### src/rtl/absdiff_pkg.sv
// Shared types and widths for the absdiff datapath.
// Latency: n/a (declarations only).
// Backpressure: n/a.
package absdiff_pkg;

  // Block controller states: collecting pairs, or holding a finished result.
  typedef enum logic {
    ACCUM = 1'b0,
    DONE  = 1'b1
  } state_t;

  localparam int OPND_W = 4;  // operand width
  localparam int SUM_W  = 8;  // block sum width (max 15 * 16 = 240)
  localparam int GTC_W  = 5;  // greater-than count width (0..16)
  localparam int CNT_W  = 4;  // pairs-accepted counter width (0..15)

endpackage

### src/rtl/absdiff_unit_4b.sv
// Absolute difference of two 4-bit unsigned operands plus the in0 > in1 flag.
// Latency: combinational.
// Backpressure: none (pure logic).
// Ports: in0, in1 (operands) -> gt (in0 > in1), diff (|in0 - in1|).
module absdiff_unit_4b
  import absdiff_pkg::*;
(
  input  logic [OPND_W-1:0] in0,
  input  logic [OPND_W-1:0] in1,
  output logic              gt,
  output logic [OPND_W-1:0] diff
);

  logic [OPND_W-1:0] sub_ab;
  logic [OPND_W-1:0] sub_ba;

  gt_cmp_4b u_gt_cmp (
    .a  (in0),
    .b  (in1),
    .gt (gt)
  );

  // Both directions are computed; the comparator picks the one that cannot
  // wrap. Equal operands take the in1 - in0 leg, which is also zero.
  assign sub_ab = in0 - in1;
  assign sub_ba = in1 - in0;
  assign diff   = gt ? sub_ab : sub_ba;

endmodule

### src/rtl/gt_cmp_4b.sv
// 4-bit unsigned greater-than comparator.
// Latency: combinational.
// Backpressure: none (pure logic).
// Ports: a, b (operands) -> gt = (a > b).
module gt_cmp_4b
  import absdiff_pkg::*;
(
  input  logic [OPND_W-1:0] a,
  input  logic [OPND_W-1:0] b,
  output logic              gt
);

  assign gt = (a > b);

endmodule

### src/rtl/sad_accum_4b.sv
// Streaming SAD engine: sums |in0 - in1| over NUM_PAIRS pairs and counts in0 > in1.
// Latency: result valid the cycle after the edge that accepts the last pair.
// Backpressure: in_rdy drops while a result waits; result held until out_rdy.
// Ports: clk, rst_n (sync, active-low); in_val/in_rdy/in0/in1 operand stream;
//        out_val/out_rdy/out_sum/out_gt_cnt block result stream.
module sad_accum_4b
  import absdiff_pkg::*;
#(
  parameter int NUM_PAIRS = 8
) (
  input  logic              clk,
  input  logic              rst_n,
  input  logic              in_val,
  output logic              in_rdy,
  input  logic [OPND_W-1:0] in0,
  input  logic [OPND_W-1:0] in1,
  output logic              out_val,
  input  logic              out_rdy,
  output logic [SUM_W-1:0]  out_sum,
  output logic [GTC_W-1:0]  out_gt_cnt
);

  localparam logic [CNT_W-1:0] LAST_IDX = CNT_W'(NUM_PAIRS - 1);

  state_t            state, state_nxt;
  logic [SUM_W-1:0]  acc, acc_nxt;
  logic [GTC_W-1:0]  gtc, gtc_nxt;
  logic [CNT_W-1:0]  cnt, cnt_nxt;

  logic              gt;
  logic [OPND_W-1:0] diff;
  logic              in_fire;
  logic              out_fire;

  absdiff_unit_4b u_absdiff (
    .in0  (in0),
    .in1  (in1),
    .gt   (gt),
    .diff (diff)
  );

  // Ready depends only on state and reset, never on in_val, so upstream can
  // compute valid from ready without a loop.
  assign in_rdy   = rst_n && (state == ACCUM);
  assign out_val  = (state == DONE);
  assign in_fire  = in_val && in_rdy;
  assign out_fire = out_val && out_rdy;

  // Result ports are zero outside DONE so nothing stale leaks downstream.
  assign out_sum    = (state == DONE) ? acc : '0;
  assign out_gt_cnt = (state == DONE) ? gtc : '0;

  always_comb begin
    state_nxt = state;
    acc_nxt   = acc;
    gtc_nxt   = gtc;
    cnt_nxt   = cnt;
    case (state)
      ACCUM: begin
        if (in_fire) begin
          acc_nxt = acc + {{(SUM_W-OPND_W){1'b0}}, diff};
          gtc_nxt = gtc + {{(GTC_W-1){1'b0}}, gt};
          // Wraps to 0 on the 16th pair; cleared on out_fire regardless.
          cnt_nxt = cnt + 1'b1;
          if (cnt == LAST_IDX) begin
            state_nxt = DONE;
          end
        end
      end
      DONE: begin
        if (out_fire) begin
          acc_nxt   = '0;
          gtc_nxt   = '0;
          cnt_nxt   = '0;
          state_nxt = ACCUM;
        end
      end
      default: begin
        state_nxt = ACCUM;
      end
    endcase
  end

  always_ff @(posedge clk) begin
    if (!rst_n) begin
      state <= ACCUM;
      acc   <= '0;
      gtc   <= '0;
      cnt   <= '0;
    end else begin
      state <= state_nxt;
      acc   <= acc_nxt;
      gtc   <= gtc_nxt;
      cnt   <= cnt_nxt;
    end
  end

endmodule
### config.mk
export PLATFORM = asap7
export DESIGN_NAME = sad_accum_4b
export DESIGN_NICKNAME = d
export VERILOG_FILES = /design/src/rtl/absdiff_pkg.sv /design/src/rtl/absdiff_unit_4b.sv /design/src/rtl/gt_cmp_4b.sv /design/src/rtl/sad_accum_4b.sv
export SDC_FILE = /design/constraint.sdc
export NUM_CORES = 1
export LEC_CHECK = 0
export ABC_AREA = 1
export BUFFER_PORTS_ARGS = -buffer_cell BUFx2_ASAP7_75t_R
export CORE_MARGIN = 1.5
export CORE_UTILIZATION = 30
export CORNER = TC
export DETAILED_ROUTE_END_ITERATION = 10
export PLACE_DENSITY = 0.56
export SLEW_MARGIN = 5
export SYNTH_ARGS = -nofsm -noshare
export SYNTH_HDL_FRONTEND = slang
export SYNTH_HIERARCHICAL = 1
export SYNTH_MINIMUM_KEEP_SIZE = 0
export SYNTH_SLANG_ARGS = --single-unit
### constraint.sdc
# times in ps, capacitances in fF
create_clock -name clk -period 490 [get_ports clk]
set_clock_uncertainty 20 [all_clocks]
set_input_delay 73.5 -clock clk [delete_from_list [all_inputs] [get_ports clk]]
set_output_delay 73.5 -clock clk [all_outputs]
set_load 2 [all_outputs]
==> results.yml, run 1 <==
run_status:
  outcome: "completed"
synth:
  synth-compound-area-share: 0.225
  yosysTopAreaCell: "DFFHQNx1"
  synthFlopType: "DFFHQNx1"
  syn_nets: 231
  syn_area_um2: 24.4
  synthDistinctLibCells: 37
  seq_area_frac_synth: 0.215
  synth.avg_cell_area_um2: 0.112
  async_reset_ff_frac: 0
  yosysWarningCount: 34
  synth-seq-cells: 18
  synth_comb_area_leader: "simple AND/OR/NAND/NOR gates"
  ys_top_cells_by_area: "DFFHQNx1 (22%), NOR2x1 (12%), NAND2x1 (8.2%), AOI21x1 (7.7%), INVx1 (6.5%)"
  synth_top_area_share: 0.215
  synth-xor-area-share: 0.0472
  yosys.area_share.simple: 0.386
  synth_cells: 218
  yosys.area_share.adder: 0.00837
die:
  dieWidth_um: 12.0
  io_pins: 27
  die_y_um: 12.0
  dieArea_um2: 144
  initial_utilization: 0.315
  rows: 32
  core_um2: 77.4
critical_path:
  worstPathRequired_ps: 506
  critPathKind: "input port to flip-flop"
  r2r_start: "out_val"
  path_cells: "BUFx2, NAND2x1, NAND3x1, OAI21x1, INVx3, OAI21x1, AND3x1, NOR2x1, INVx1, FAx1, INVx1, AOI21x1, NOR2x1, NOR2x1, NAND2x1, AND3x1"
  endpoint_kind: "flip-flop"
  start_kind: "input port"
  crit_buf_inv: 4
  reg2reg_depth: 7
  rrSetupSlack_ps: 181
  reg2reg_to: "acc[6]"
  critical_path.top_delay_family: "simple AND/OR/NAND/NOR gates"
  crit_fanout: 6
  crit_top_cell: "NOR2x1"
  arrival_ps: 423
  crit_slowest_cell: "FAx1"
  slowest_delay_ps: 36
hold_path:
  min_from: "out_rdy"
  hold_class: "input port to flip-flop"
  min_to: "out_val"
  min_path_cells: 4
routing:
  wl_um: 406
  drt_first_pass_iters: 2
  vias: 1669
  post_drt_via_cell_ratio: 5.35
  ant_nets: 0
  post_drt_wl_per_cell_um: 1.30
  drt_iter0_drc: 27
  drc_errors: 0
sta:
  final_max_slew_viol_count: 0
  fmax_mhz: 2460
  fin_setup_tns_ps: 0
  setup_ws_ps: 82.7
  rsz0062_at_grt: "false"
  finalCritPeriodShare: 0.831
  tightest_slew_ps: 115
  finalHoldViolCount: 0
  fin_crit_ps: 407
  worst_slew_margin_rel: 0.639
  setup_viol: 0
power:
  seqPwrFrac: 0.410
  p_switching_uw: 44.0
  p_int_uw: 72.0
  power_frac_comb: 0.377
  switching_share: 0.379
  vdd_drop_max_mv: 1.00
  p_leak_nw: 21.9
  pwr_density_cell_nw_per_um2: 4090
  power_frac_clock: 0.213
grt:
  grt_overflow_total: 0
  grt_pass1_vias: 1619
  grt_pass1_wl_um: 703
  grt_max_degree: 11
  grtUsageTotal: 0.0354
clock_tree:
  ctsResizeCount: 0
  path_clk_slew_ps: 35
  root_buffer: "BUFx2"
  htree_levels: 1
  clockBufferDepth: 2
  postCtsSetupRepairBufs: 0
  cts_buffers: 3
  clk_latency_ps: 47
  cts_sinks: 18
  hold_buffers: 0
  cts_tree: "done"
final_layout:
  final_cells: 312
  fin_util: 0.366
  area_growth_pct: 16.3
  final_area_um2: 28.4
  final_common_cell: "INVx1"
  multi_input_area_um2: 16.3
  layout_common_cells: "INVx1 (36), NOR2x1 (34), BUFx2 (29)"
  drive_gt1_frac: 0.286
  antennaDiodeCount: 0
  regArea_um2: 5.25
  final_nets: 262
  fillers: 399
job:
  maxCapViolCount: 0
placement:
  place_hpwl_um: 347
  preCtsSetupSlack_ps: 26.4
  routabilityCongestion: 0.551
  place_area_um2: 28.0
  dp.cells: 308
  port_buffers: 26
[tightest hold or removal path, cell delays in order]
cell and delay (ps):
BUFx2 13, INVx1 10, NAND2x1 12, AOI21x1 10
[cells in the mapped netlist (2+ instances only)]
| library cell | number |
|---|---|
| DFFHQNx1 | 18 |
| NOR2x1 | 34 |
| NAND3x1 | 6 |
| BUFx6f | 2 |
| OAI21x1 | 11 |
| AOI21x1 | 16 |
| AND2x2 | 2 |
| NAND2x1 | 23 |
| OR3x1 | 4 |
| AO21x1 | 8 |
| INVx3 | 5 |
| NOR2x2 | 6 |
| NAND2x2 | 4 |
| AO32x1 | 2 |
| XOR2x2 | 4 |
| AOI211x1 | 2 |
| OA21x2 | 2 |
| AOI22x1 | 3 |
| AND3x1 | 8 |
| INVx1 | 36 |
| INVx2 | 5 |
| OR2x2 | 2 |
[flip-flops by register name, summed over array words and instances, names as in the netlist]
register / flops
out_val: 1
acc: 8
cnt: 4
gtc: 5
[logic make-up (layout without fill, tap and decap cells)]
group	after synthesis	count (layout)
simple gates	93	93
flops	18	18
compound gates	47	47
fa+ha+maj	1	1
xor+xnor	7	7
buf+inv	52	82
[layout make-up]
cell class,instances,share of cell area
repair buffers,31,0.0823
inverters,47,0.0817
multi-input cells,148,0.573
well taps,64,0.0658
flip-flops and latches,18,0.185
clock buffers,4,0.0118
[power groups by stage]
stage	combinational (mW)	clock, mW	sequential [mW]
3_3_place_gp	0.0439	0	0.0496
4_1_cts	0.0441	0.0251	0.0476
5_1_grt	0.0462	0.0262	0.0477
3_5_place_dp	0.0440	0	0.0495
2_1_floorplan	0.0385	0	0.0487
6_report	0.0437	0.0247	0.0476
[metal layers]
layer,part of all wire,global-route usage,wire length (um),up-vias
M1,-,-,-,736
M2,0.45,0.0824,184,858
M3,0.43,0.0636,173,61
M4,0.079,0.0176,32,14
M5,0.037,0.0100,15,0
M6,0,0,0,0
M7,0,0,0,-
[worst max path at each step]
stage / from / to / slack, ps / cells after the start
finish: in1[2] / acc[4] / 83 / 16
global route: in1[2] / acc[4] / 65 / 16
floorplan: in0[2] / acc[4] / 65 / 17
detailed placement: in1[2] / acc[4] / 26 / 16
global placement: in1[2] / acc[4] / 31 / 16
CTS: in1[2] / acc[4] / 82 / 16
[through the flow]
| stage | hold WS [ps] | total power, mW |
|---|---|---|
| after global routing | 31.6 | 0.120 |
| after detailed placement | 46.7 | 0.0935 |
| after CTS | 31.4 | 0.117 |
| final | 33.7 | 0.116 |
| after global placement | 46.2 | 0.0935 |
| after floorplan | 43.8 | 0.0872 |
(Power assumes the default switching activity.)
==> inputs of run 2 (changes only) <==
--- a/config.mk
+++ b/config.mk
@@ -11,7 +11,7 @@
 export CORE_UTILIZATION = 30
 export CORNER = TC
 export DETAILED_ROUTE_END_ITERATION = 10
-export PLACE_DENSITY = 0.56
+export PLACE_DENSITY = 0.58
 export SLEW_MARGIN = 5
 export SYNTH_ARGS = -nofsm -noshare
 export SYNTH_HDL_FRONTEND = slang
==> constraint.sdc (replaced) <==
# times in ps, capacitances in fF
create_clock -name clk -period 340 [get_ports clk]
set_clock_uncertainty 20 [all_clocks]
set_input_delay 51 -clock clk [delete_from_list [all_inputs] [get_ports clk]]
set_output_delay 51 -clock clk [all_outputs]
set_load 2 [all_outputs]
==> results.yml, run 2 (same netlist as run 1, synthesis figures left out) <==
critical_path:
  endpoint_kind: "flip-flop"
  slowest_delay_ps: 32
  worstPathRequired_ps: 353
  start_kind: "input port"
  path_cells: "BUFx12f, INVx8, NAND2x2, NAND3x1, OAI21x1, BUFx3, AOI21x1, OAI21x1, NAND2x1, NAND3x1, NAND2x2, INVx2, OAI22x1, INVx1, NAND2x1, NAND3x1, XOR2x1, NOR2x1"
  crit_slowest_cell: "BUFx3"
  crit_top_cell: "NAND3x1"
  rrSetupSlack_ps: 52
  critPathKind: "input port to flip-flop"
  reg2reg_depth: 9
  crit_fanout: 5
  r2r_start: "acc[0]"
  reg2reg_to: "acc[6]"
  arrival_ps: 362
final_layout:
  final_nets: 287
  fin_util: 0.411
  layout_common_cells: "NOR2x1 (32), INVx1 (31), BUFx3 (28)"
  area_growth_pct: 30.5
  final_common_cell: "NOR2x1"
  fillers: 405
  final_cells: 337
  largest_reg_flops: 8
  drive_gt1_frac: 0.388
  reg.largest.list: "acc x8, gtc x5, cnt x4"
  antennaDiodeCount: 0
  largest-register: "acc"
  final_area_um2: 31.8
power:
  power_frac_comb: 0.427
  pwr_density_cell_nw_per_um2: 5700
  p_leak_nw: 27.2
  power_frac_clock: 0.195
  vdd_drop_max_mv: 1.40
  p_int_uw: 114
  p_switching_uw: 67.4
  switching_share: 0.371
  seqPwrFrac: 0.378
placement:
  dp.cells: 331
  preCtsSetupSlack_ps: -81.5
  routabilityCongestion: 0.512
  place_hpwl_um: 374
  port_buffers: 26
  place_area_um2: 30.5
run_status:
  outcome: "finished with violations"
  violations: "setup timing"
grt:
  grt_overflow_total: 0
  grt_pass1_vias: 1798
  grt_pass1_wl_um: 759
  grt_max_degree: 11
  grtUsageTotal: 0.0385
routing:
  drt_iter0_drc: 39
  post_drt_wl_per_cell_um: 1.27
  wl_um: 429
  ant_nets: 0
  vias: 1781
  drc_errors: 0
  drt_first_pass_iters: 2
  post_drt_via_cell_ratio: 5.28
clock_tree:
  cts_sinks: 18
  root_buffer: "BUFx2"
  cts_buffers: 3
  cts_tree: "done"
  htree_levels: 1
  clockBufferDepth: 2
  path_clk_slew_ps: 35
  clk_latency_ps: 47
hold_path:
  min_path_cells: 2
  min_from: "rst_n"
  min_to: "gtc[2]"
  hold_class: "input port to flip-flop"
die:
  dieWidth_um: 12.0
  core_um2: 77.4
  dieArea_um2: 144
  initial_utilization: 0.315
  rows: 32
  die_y_um: 12.0
  io_pins: 27
sta:
  setup_ws_ps: -8.83
  fin_crit_ps: 349
  finalCritPeriodShare: 1.03
  finalHoldViolCount: 0
  tightest_slew_ps: 90.4
  fin_setup_tns_ps: -19.0
  worst_slew_margin_rel: 0.718
  fmax_mhz: 2870
  setup_viol: 3
  rsz0062_at_grt: "true"
  final_max_slew_viol_count: 0
job:
  maxCapViolCount: 0
==> run 2: changes by cell type in the layout (fill, tap and decap cells not counted), sizes merged <==
| cell | delta |
|---|---|
| BUF | +25 |
==> run 2: worst max-delay path by stage <==
stage	slack, ps	startpoint	depth (start not counted)	end
final	-9	in0[3]	18	acc[6]
after global routing	-21	in0[3]	18	acc[6]
after CTS	-12	in0[3]	18	acc[6]
after detailed placement	-81	in0[3]	18	acc[6]
after global placement	-77	in0[3]	18	acc[6]
after floorplan	-45	in0[3]	17	acc[4]
==> run 2: repair_timing <==
action / 4_1_cts / 5_1_grt
pin swaps: 18 / 9
hold buffers: 0 / 0
gates resized for setup: 20 / 3
setup endpoints to repair: 5 / 6
setup buffers: 2 / 0
==> run 2: area by class of cell <==
| cell class | count | area [um2] | share of cell area |
|---|---|---|---|
| multi-input cells | 148 | 16.5 | 0.520 |
| well taps | 64 | 1.87 | 0.0586 |
| clock buffers | 4 | 0.335 | 0.0105 |
| flip-flops and latches | 18 | 5.25 | 0.165 |
| repair buffers | 56 | 5.28 | 0.166 |
| inverters | 47 | 2.57 | 0.0806 |
==> run 2: layer usage <==
layer,track usage,vias to the layer above,routed length (um)
M7,0,-,0
M6,0,0,0
M5,0.0117,0,11
M4,0.0135,12,30
M3,0.0783,61,208
M2,0.0829,921,178
M1,-,787,-
==> run 2: power groups by stage <==
stage / combinational, mW / clock (mW) / sequential, mW
4_1_cts: 0.0775 / 0.0353 / 0.0686
3_3_place_gp: 0.0730 / 0 / 0.0714
3_5_place_dp: 0.0736 / 0 / 0.0714
2_1_floorplan: 0.0564 / 0 / 0.0701
5_1_grt: 0.0816 / 0.0374 / 0.0688
6_report: 0.0776 / 0.0354 / 0.0686
==> run 2: worst max-delay path, delay by kind of cell <==
kind	cells	cell delay, ps
compound gates	4	80
xor+xnor	1	29
buf+inv	5	78
simple gates	8	122
==> run 2: per-stage QoR <==
stage / hold WS (ps) / total power [mW]
finish: 10.2 / 0.182
floorplan: 43.8 / 0.127
global route: 8.77 / 0.188
detailed placement: 46.1 / 0.145
CTS: 10.9 / 0.181
global placement: 45.4 / 0.144
==> inputs of run 3 (changes only) <==
--- a/config.mk
+++ b/config.mk
@@ -5,7 +5,6 @@
 export SDC_FILE = /design/constraint.sdc
 export NUM_CORES = 1
 export LEC_CHECK = 0
-export ABC_AREA = 1
 export BUFFER_PORTS_ARGS = -buffer_cell BUFx2_ASAP7_75t_R
 export CORE_MARGIN = 1.5
 export CORE_UTILIZATION = 30
==> results.yml, run 3 <==
grt:
  grt_pass1_wl_um: 677
  grtUsageTotal: 0.0403
  grt_pass1_vias: 1578
  grt_overflow_total: 0
  grt_max_degree: 17
routing:
  wl_m2_um: 169
  wl_m4_um: 31
  post_drt_via_cell_ratio: 5.76
  m3_length_um: 196
  drt_iter0_drc: 17
  post_drt_wl_per_cell_um: 1.43
  wl_um: 412
  drt_first_pass_iters: 2
  vias: 1666
  drc_errors: 0
  ant_nets: 0
synth:
  ys_top_cells_by_area: "DFFHQNx1 (25%), OA21x2 (8.2%), NOR2x1 (7.9%), AND3x1 (5.0%), INVx1 (5.0%)"
  synth_top_area_share: 0.249
  async_reset_ff_frac: 0
  synthFlopType: "DFFHQNx1"
  yosysTopAreaCell: "DFFHQNx1"
  seq_area_frac_synth: 0.249
  synth_common_cells: "INVx1 (24), NOR2x1 (19), DFFHQNx1 (18), OA21x2 (17), AND3x1 (12)"
  syn_nets: 194
  synth-seq-cells: 18
  yosysWarningCount: 34
  synth.most_common_cell: "INVx1"
  synth.avg_cell_area_um2: 0.116
  synthDistinctLibCells: 31
  synth_cells: 181
  syn_area_um2: 21.0
power:
  p_leak_nw: 24.6
  pwr_density_cell_nw_per_um2: 6300
  vdd_drop_max_mv: 1.15
final_layout:
  reg.largest.list: "acc x8, gtc x5, cnt x4"
  final_cells: 289
  drive_gt1_frac: 0.485
  fillers: 377
  final_common_cell: "BUFx2"
  largest_reg_flops: 8
  area_growth_pct: 29.0
  fin_util: 0.403
  final_nets: 243
  antennaDiodeCount: 0
  largest-register: "acc"
  layout_common_cells: "BUFx2 (26), BUFx3 (25), INVx1 (21)"
die:
  dieArea_um2: 129
  dieWidth_um: 11.4
  core_um2: 67.4
  rows: 30
  initial_utilization: 0.312
  io_pins: 27
  die_y_um: 11.4
sta:
  fmax_mhz: 2640
  setup_viol: 6
  finalCritPeriodShare: 1.11
  worst_slew_margin_rel: 0.780
  finalHoldViolCount: 0
  setup_ws_ps: -38.7
  final_max_slew_viol_count: 0
  fin_hold_ws_ps: 15.6
  fin_crit_ps: 379
  tightest_slew_ps: 70.5
  fin_setup_tns_ps: -184
  rsz0062_at_grt: "true"
critical_path:
  reg2reg_to: "acc[7]"
  critical_path.top_delay_family: "compound AO/OA/AOI/OAI gates"
  start_kind: "input port"
  slowest_delay_ps: 41
  r2r_start: "acc[0]"
  critPathKind: "input port to flip-flop"
  worstPathRequired_ps: 356
  reg2reg_depth: 8
  crit_buf_inv: 5
  endpoint_kind: "flip-flop"
  path_cells: "BUFx12f, INVx8, OA222x2, AO221x2, INVx2, OR3x1, OAI21x1, XNOR2x2, INVx2, FAx1, INVx1, MAJx2, AOI211x1, XNOR2x2, AND2x2"
  crit_slowest_cell: "XNOR2x2"
  arrival_ps: 395
  rrSetupSlack_ps: 33
  crit_fanout: 4
job:
  maxCapViolCount: 0
placement:
  place_hpwl_um: 336
  dp.cells: 285
  preCtsSetupSlack_ps: -111
  port_buffers: 26
  routabilityCongestion: 0.518
clock_tree:
  htree_levels: 1
  clk_latency_ps: 47
  hold_buffers: 0
  cts_tree: "done"
  root_buffer: "BUFx2"
  clockBufferDepth: 2
  cts_buffers: 3
  path_clk_slew_ps: 33
  cts_sinks: 18
hold_path:
  min_from: "out_rdy"
  hold_class: "input port to flip-flop"
  min_path_cells: 3
  min_to: "out_val"
run_status:
  violations: "setup timing"
  outcome: "finished with violations"
-- run 3: routing by layer --
metal  vias to the layer above  track usage  part of all wire
M3                          55       0.0820              0.48
M7                           -            0                 0
M6                           0            0                 0
M4                          12       0.0121             0.075
M1                         707            -                 -
M2                         892       0.0867              0.41
M5                           0       0.0144             0.036
-- run 3: area by class of cell --
class,count,area [um2],area share
inverter,29,1.55,0.0570
multi-input combinational,127,13.7,0.506
tap,60,1.75,0.0645
clock buffer,4,0.335,0.0124
timing repair buffer,51,4.53,0.167
sequential,18,5.25,0.193
-- run 3: logic make-up after synthesis --
group           after synthesis  share of synthesized area
simple gates                 61                      0.267
compound gates               52                      0.279
buf+inv                      36                     0.0984
flops                        18                      0.249
xor+xnor                     11                     0.0845
fa+ha+maj                     3                     0.0222
-- run 3: report_power, final --
| part | leakage, nW | switching [mW] | internal, mW |
|---|---|---|---|
| logic | 20.3 | 0.0298 | 0.0351 |
| clock network | 0.341 | 0.0211 | 0.0145 |
| registers | 3.97 | 0.00444 | 0.0659 |
| total | 24.6 | 0.0554 | 0.115 |
-- run 3: worst register-to-register path, delay by kind of cell, from the launching register on --
kind	cells	stage delay (ps)
AOI/OAI and AO/OA	2	53
buffers and inverters	2	38
adders and majority gates	2	62
DFF	1	71
and+or+nand+nor	2	53
-- run 3: timing repair --
item / in CTS / in global routing
setup endpoints to repair: 6 / 6
pin swaps: 10 / 3
setup buffers: 0 / 0
gates resized for setup: 12 / 0
-- run 3: through the flow --
stage | area (um2) | power (mW)
final | 27.1 | 0.171
after global routing | 27.1 | 0.177
after CTS | 27.1 | 0.172
after detailed placement | 26.3 | 0.137
after global placement | 26.3 | 0.136
after floorplan | 21.2 | 0.118
-- run 3: worst max-delay path by stage --
stage,start,endpoint,slack [ps],cells past startpoint
floorplan,in1[2],acc[7],-83,14
global placement,in1[2],acc[4],-107,15
detailed placement,in1[2],acc[4],-111,15
CTS,in1[2],acc[4],-40,15
global route,in1[2],acc[4],-49,15
finish,in1[2],acc[4],-39,15
